===== config.mk =====
export PLATFORM = ihp-sg13g2
export DESIGN_NAME = wb_regfile
export DESIGN_NICKNAME = d
export VERILOG_FILES = /design/src/rtl/riscv_pkg.sv /design/src/rtl/regfile_2r1w.sv /design/src/rtl/wb_regfile.sv
export SDC_FILE = /design/constraint.sdc
export NUM_CORES = 2
export LEC_CHECK = 0
export ABC_AREA = 1
export BUFFER_PORTS_ARGS = -buffer_cell sg13g2_buf_2
export CAP_MARGIN = 20
export CORE_MARGIN = 20
export CORE_UTILIZATION = 26
export DETAILED_ROUTE_END_ITERATION = 6
export SYNTH_ARGS = -nofsm -noshare
export SYNTH_HDL_FRONTEND = slang
export SYNTH_SLANG_ARGS = --single-unit

===== constraint.sdc =====
create_clock -name clk -period 53.5 [get_ports clk]
set_clock_uncertainty 0.2 [all_clocks]
set_input_delay 10.7 -clock clk [delete_from_list [all_inputs] [get_ports clk]]
set_output_delay 10.7 -clock clk [all_outputs]
set_load 0.05 [all_outputs]

===== src/rtl/riscv_pkg.sv =====
// Shared RISC-V core definitions used by the write-back / register-file slice.
// Contents: datapath width, register-address width, the hard-wired zero register,
// retired-instruction counter width, and the write-port request struct that
// connects the write-back wrapper to the storage array.
package riscv_pkg;

    localparam int XLEN       = 32;
    localparam int REG_ADDR_W = 5;
    localparam logic [REG_ADDR_W-1:0] REG_ZERO = 5'd0;
    localparam int CNT_W      = 64;

    // One register-file write request, already qualified by the wrapper.
    typedef struct packed {
        logic                  en;
        logic [REG_ADDR_W-1:0] addr;
        logic [XLEN-1:0]       data;
    } wbReq_t;

endpackage


===== src/rtl/regfile_2r1w.sv =====
// regfile_2r1w: architectural register storage, 2 combinational reads, 1 write.
// Ports:
//   clk, reset        rising-edge clock, async active-high reset (clears every entry)
//   wrReq             qualified write request (en/addr/data), committed on posedge clk
//   readAddr1/2       read addresses
//   readData1/2       raw stored values (no bypass, no x0 masking beyond storage)
// Entry 0 is never written so it stays at its reset value of zero.
module regfile_2r1w
    import riscv_pkg::*;
#(
    parameter int NREGS = 32
) (
    input  logic                  clk,
    input  logic                  reset,
    input  wbReq_t                wrReq,
    input  logic [REG_ADDR_W-1:0] readAddr1,
    input  logic [REG_ADDR_W-1:0] readAddr2,
    output logic [XLEN-1:0]       readData1,
    output logic [XLEN-1:0]       readData2
);

    logic [XLEN-1:0] regs [NREGS];

    always_ff @(posedge clk or posedge reset) begin
        if (reset) begin
            for (int i = 0; i < NREGS; i++) regs[i] <= '0;
        end else if (wrReq.en && wrReq.addr != REG_ZERO) begin
            regs[wrReq.addr] <= wrReq.data;
        end
    end

    assign readData1 = regs[readAddr1];
    assign readData2 = regs[readAddr2];

endmodule


===== src/rtl/wb_regfile.sv =====
// wb_regfile: write-back stage plus architectural register file.
// Selects the write-back value, commits it to x1..x31, serves two decode read
// ports with same-cycle write-through bypass, drives the WB forwarding bus and
// keeps a retired-instruction counter.
// Ports:
//   clk, reset                    clock, async active-high reset
//   stall                         WB hold: no commit, no count
//   instrValidIn                  MEM/WB slot holds a real instruction
//   memToRegIn, regWriteIn        write-back source select / rd write request
//   dataMemoryIn, aluIn           load data / ALU result
//   regWriteAdressIn              rd
//   readAddr1/2, readData1/2      decode read ports (combinational, bypassed)
//   wbData, wbAddr, wbEnable      forwarding bus (combinational)
//   instretOut                    retired-instruction count (registered)
module wb_regfile
    import riscv_pkg::*;
#(
    parameter int NREGS   = 32,
    parameter int CNTW    = CNT_W
) (
    input  logic                  clk,
    input  logic                  reset,
    input  logic                  stall,
    input  logic                  instrValidIn,
    input  logic                  memToRegIn,
    input  logic                  regWriteIn,
    input  logic [XLEN-1:0]       dataMemoryIn,
    input  logic [XLEN-1:0]       aluIn,
    input  logic [REG_ADDR_W-1:0] regWriteAdressIn,
    input  logic [REG_ADDR_W-1:0] readAddr1,
    input  logic [REG_ADDR_W-1:0] readAddr2,
    output logic [XLEN-1:0]       readData1,
    output logic [XLEN-1:0]       readData2,
    output logic [XLEN-1:0]       wbData,
    output logic [REG_ADDR_W-1:0] wbAddr,
    output logic                  wbEnable,
    output logic [CNTW-1:0]       instretOut
);

    wbReq_t          wrReq;
    logic [XLEN-1:0] rfData1;
    logic [XLEN-1:0] rfData2;
    logic            retire;

    assign wbData = memToRegIn ? dataMemoryIn : aluIn;
    assign wbAddr = regWriteAdressIn;

    // Reset is folded in so nothing downstream forwards a write that the
    // storage array will never see.
    assign wbEnable = regWriteIn & instrValidIn & ~stall & ~reset
                      & (regWriteAdressIn != REG_ZERO);

    assign wrReq = '{en: wbEnable, addr: wbAddr, data: wbData};

    regfile_2r1w #(.NREGS(NREGS)) uRegfile (
        .clk       (clk),
        .reset     (reset),
        .wrReq     (wrReq),
        .readAddr1 (readAddr1),
        .readAddr2 (readAddr2),
        .readData1 (rfData1),
        .readData2 (rfData2)
    );

    // x0 masking wins over bypass; wbEnable already excludes rd == x0, the
    // explicit check keeps the read path independent of that qualification.
    always_comb begin
        readData1 = rfData1;
        if (readAddr1 == REG_ZERO)
            readData1 = '0;
        else if (wbEnable && readAddr1 == wbAddr)
            readData1 = wbData;
    end

    always_comb begin
        readData2 = rfData2;
        if (readAddr2 == REG_ZERO)
            readData2 = '0;
        else if (wbEnable && readAddr2 == wbAddr)
            readData2 = wbData;
    end

    // Stalls hold MEM/WB upstream, so counting only on non-stalled valid
    // cycles retires each instruction exactly once. Stores/branches count too.
    assign retire = instrValidIn & ~stall;

    always_ff @(posedge clk or posedge reset) begin
        if (reset)
            instretOut <= '0;
        else if (retire)
            instretOut <= instretOut + 1'b1;
    end

endmodule

==> results.toml <==
[status]
status = "finished with violations"
violations = "fanout limit"

[critical_path]
cpLargestDelayFamily = "buffers and inverters"
r2r_setup_slack_ns = 51.59
reg2reg_from = "instretOut[10]"
crit_chain = "buf_2, nand2b_1, inv_8, nand3_1, a21oi_1, nand2_1, buf_1, inv_2, buf_1, buf_1, a21oi_1, a21oi_1, buf_2"
critPathKind = "in2out"
path_buf_inv = 7
path_max_fanout = 9
critPathSlowestCell = "buf_1"
crit_path_max_incr_delay_ns = 0.50
crit_start = "stall"
arrival_ns = 14.18
startpoint_type = "primary input"
critPathRequiredTime_ns = 42.60
worst_setup_path_end_kind = "output pin"

[timing]
layout_min_cycle_time_ns = 25.08
fmax_ghz = 0.0399
drv_fanout = 2
worstMarginPinSlew_ns = 0.959
fin_crit_sh = 0.469
finalSetupTns_ns = 0
final-max-slew-violation-count = 0
hold_violations = 0
relSlewSlack = 0.618
grt_setup_unrepaired = "no"
report.final.setup_viol = 0

[power]
switchingPower_mw = 0.439
max-vdd-ir-drop_mv = 1.10
seq_power_share = 0.534
p_per_area_nw_per_um2 = 17.9
p_comb_frac = 0.097
clkPwrFrac = 0.369
intPower_mw = 1.67
p_leak_nw = 19200
switching_share = 0.206

[floorplanning]
initial_core_util = 0.262
die_w_um = 688
fp.dieArea_um2 = 473000
die_y_um = 688
num_rows = 170
core_um2 = 416000
n_tap_cell = 0
io_pins = 251

[routing]
drt_pass1_iterations = 5
detail_route.wl_per_cell_um = 42.8
via_per_inst = 7.42
routed_wl_mm = 355
drt_iter0_markers = 5482
final_antenna_net_count = 0
wl_metal4_mm = 35.6
vias = 61500
drc_errors = 0
wl_metal2_mm = 149
wl_metal3_mm = 168

[synth]
synth_seq_area_share = 0.474
syn_area_um2 = 109000
ys.flop_type = "dfrbpq_1"
yosysWarnings = 1
synth-compound-area-share = 0.242
synthSimpleGateAreaFrac = 0.160
synth_top_area_cell = "dfrbpq_1"
yosysMostFrequentCell = "a21oi_1"
synth_common_cells = "a21oi_1 (1246), o21ai_1 (1213), dfrbpq_1 (1056), nand2_1 (1009), nor2_1 (600)"
synthXorXnorAreaFrac = 0.00811
syn-num-nets = 7575
synthMuxAreaShare = 0.000166
synth_comb_area_leader = "compound AO/OA/AOI/OAI gates"
synth-seq-cells = 1056
syn_inst = 7490
synth_top_area_frac = 0.474
avgSynthCellArea_um2 = 14.6
synth_area_leaders = "dfrbpq_1 (47%), a21oi_1 (10%), o21ai_1 (10%), nand2_1 (6.7%), nor2_1 (4.0%)"
synth_cell_types = 34

[place]
hpwl_mm = 277
port_buffers = 250
place.gp.congestion = 0.546
post_dp_cell_area_um2 = 110000

[layout]
syn2layout_area_growth_pct = 8.59
fin_nets = 8369
final_cell_area_um2 = 119000
drive_above_1_share = 0.0587
post-route-util = 0.285

[clock_tree]
htreeDepth = 5
cts_resized = 0
cts_tree = "done"
hold_buffers = 0
clk_path_buf_depth = 4
clk_latency_ns = 0.43
root_buffer = "buf_16"
clock_sinks = 1056
postCtsSetupBuffers = 0
cts_made_buffers = 181
clk_pin_slew_ns = 0.02

[hold_path]
min_from = "instretOut[44]"
hold_path_class = "reg2reg"

[grt]
grt_use_total = 0.0929
overflow = 0
grt_pass1_wl_mm = 496
grt_pass1_vias = 57900
grt_max_degree = 17
grt_antenna_before_repair = 10

[job]
maxCapViolations = 0
[registers in the layout, summed over array words and instances (netlist names)]
name           cells
uRegfile.regs    992
instretOut        64
[final timing paths]
| check | end | depth (start not counted) |
|---|---|---|
| max in group asynchronous | uRegfile.regs[837] | 13 |
| worst min register to register | instretOut[44] | 1 |
| worst max-delay path | readData2[17] | 13 |
| worst min-delay path | instretOut[44] | 1 |
| min in group asynchronous | uRegfile.regs[162] | 3 |
| worst max register to register | instretOut[63] | 8 |
[metal layers]
metal | GRT usage | vias to the layer above | share of wire
Metal5 | 0.00146 | - | 0.0073
Metal4 | 0.0140 | 209 | 0.10
Metal3 | 0.160 | 4044 | 0.47
Metal2 | 0.200 | 29500 | 0.42
Metal1 | - | 27800 | -
[layout make-up]
type	count	area [µm²]
clock buffers	185	8390
inverters	583	3190
flip-flops and latches	1056	51700
diodes	4	21.8
multi-input cells	5092	44800
repair buffers	1370	10400
fillers	27900	298000
[power groups by stage]
stage / Clock, mW / Combinational [mW] / Sequential, mW
CTS: 0.763 / 0.203 / 1.14
floorplan: 0 / 0.125 / 1.20
detailed placement: 0 / 0.202 / 1.14
global placement: 0 / 0.199 / 1.14
global route: 0.794 / 0.224 / 1.14
finish: 0.785 / 0.207 / 1.14
[per-stage QoR]
stage	hold WS [ns]	setup WS [ns]	std cells	power [mW]
floorplan	0.0679	14.47	7490	1.33
global route	0.107	28.23	8287	2.16
global placement	0.0797	28.50	8101	1.34
CTS	0.0945	28.50	8286	2.10
finish	0.0945	28.42	8290	2.13
detailed placement	0.0846	28.44	8101	1.34
[cell usage in the layout (no fill, tap or decap)]
cell type,n
nand4_1,40
and2_1,9
inv_8,1
nand2_2,11
o21ai_1,1213
buf_2,250
or2_1,2
inv_2,2
nor2_2,24
a221oi_1,77
buf_16,185
nor3_1,38
xor2_1,18
or3_1,3
dfrbpq_1,1056
mux2_1,1
nand2b_1,25
nor3_2,9
nor2_1,600
nand3_1,411
a21o_1,29
buf_1,1120
antennanp,4
a22oi_1,240
nor2b_1,32
inv_1,580
xnor2_1,43
and3_1,2
nor4_1,5
nand2_1,1009
nor4_2,1
nor2b_2,3
nand3b_1,1
a21oi_1,1246
[kinds of logic (layout without fill, tap and decap cells)]
| kind of cell | count (synthesis) | count (layout) |
|---|---|---|
| other | 0 | 4 |
| AND/OR/NAND/NOR | 2225 | 2225 |
| XOR/XNOR | 61 | 61 |
| buffers and inverters | 1342 | 2138 |
| flip-flops | 1056 | 1056 |
| AO/OA/AOI/OAI | 2805 | 2805 |
| multiplexers | 1 | 1 |
No activity file was read; power rests on OpenSTA's default activity.
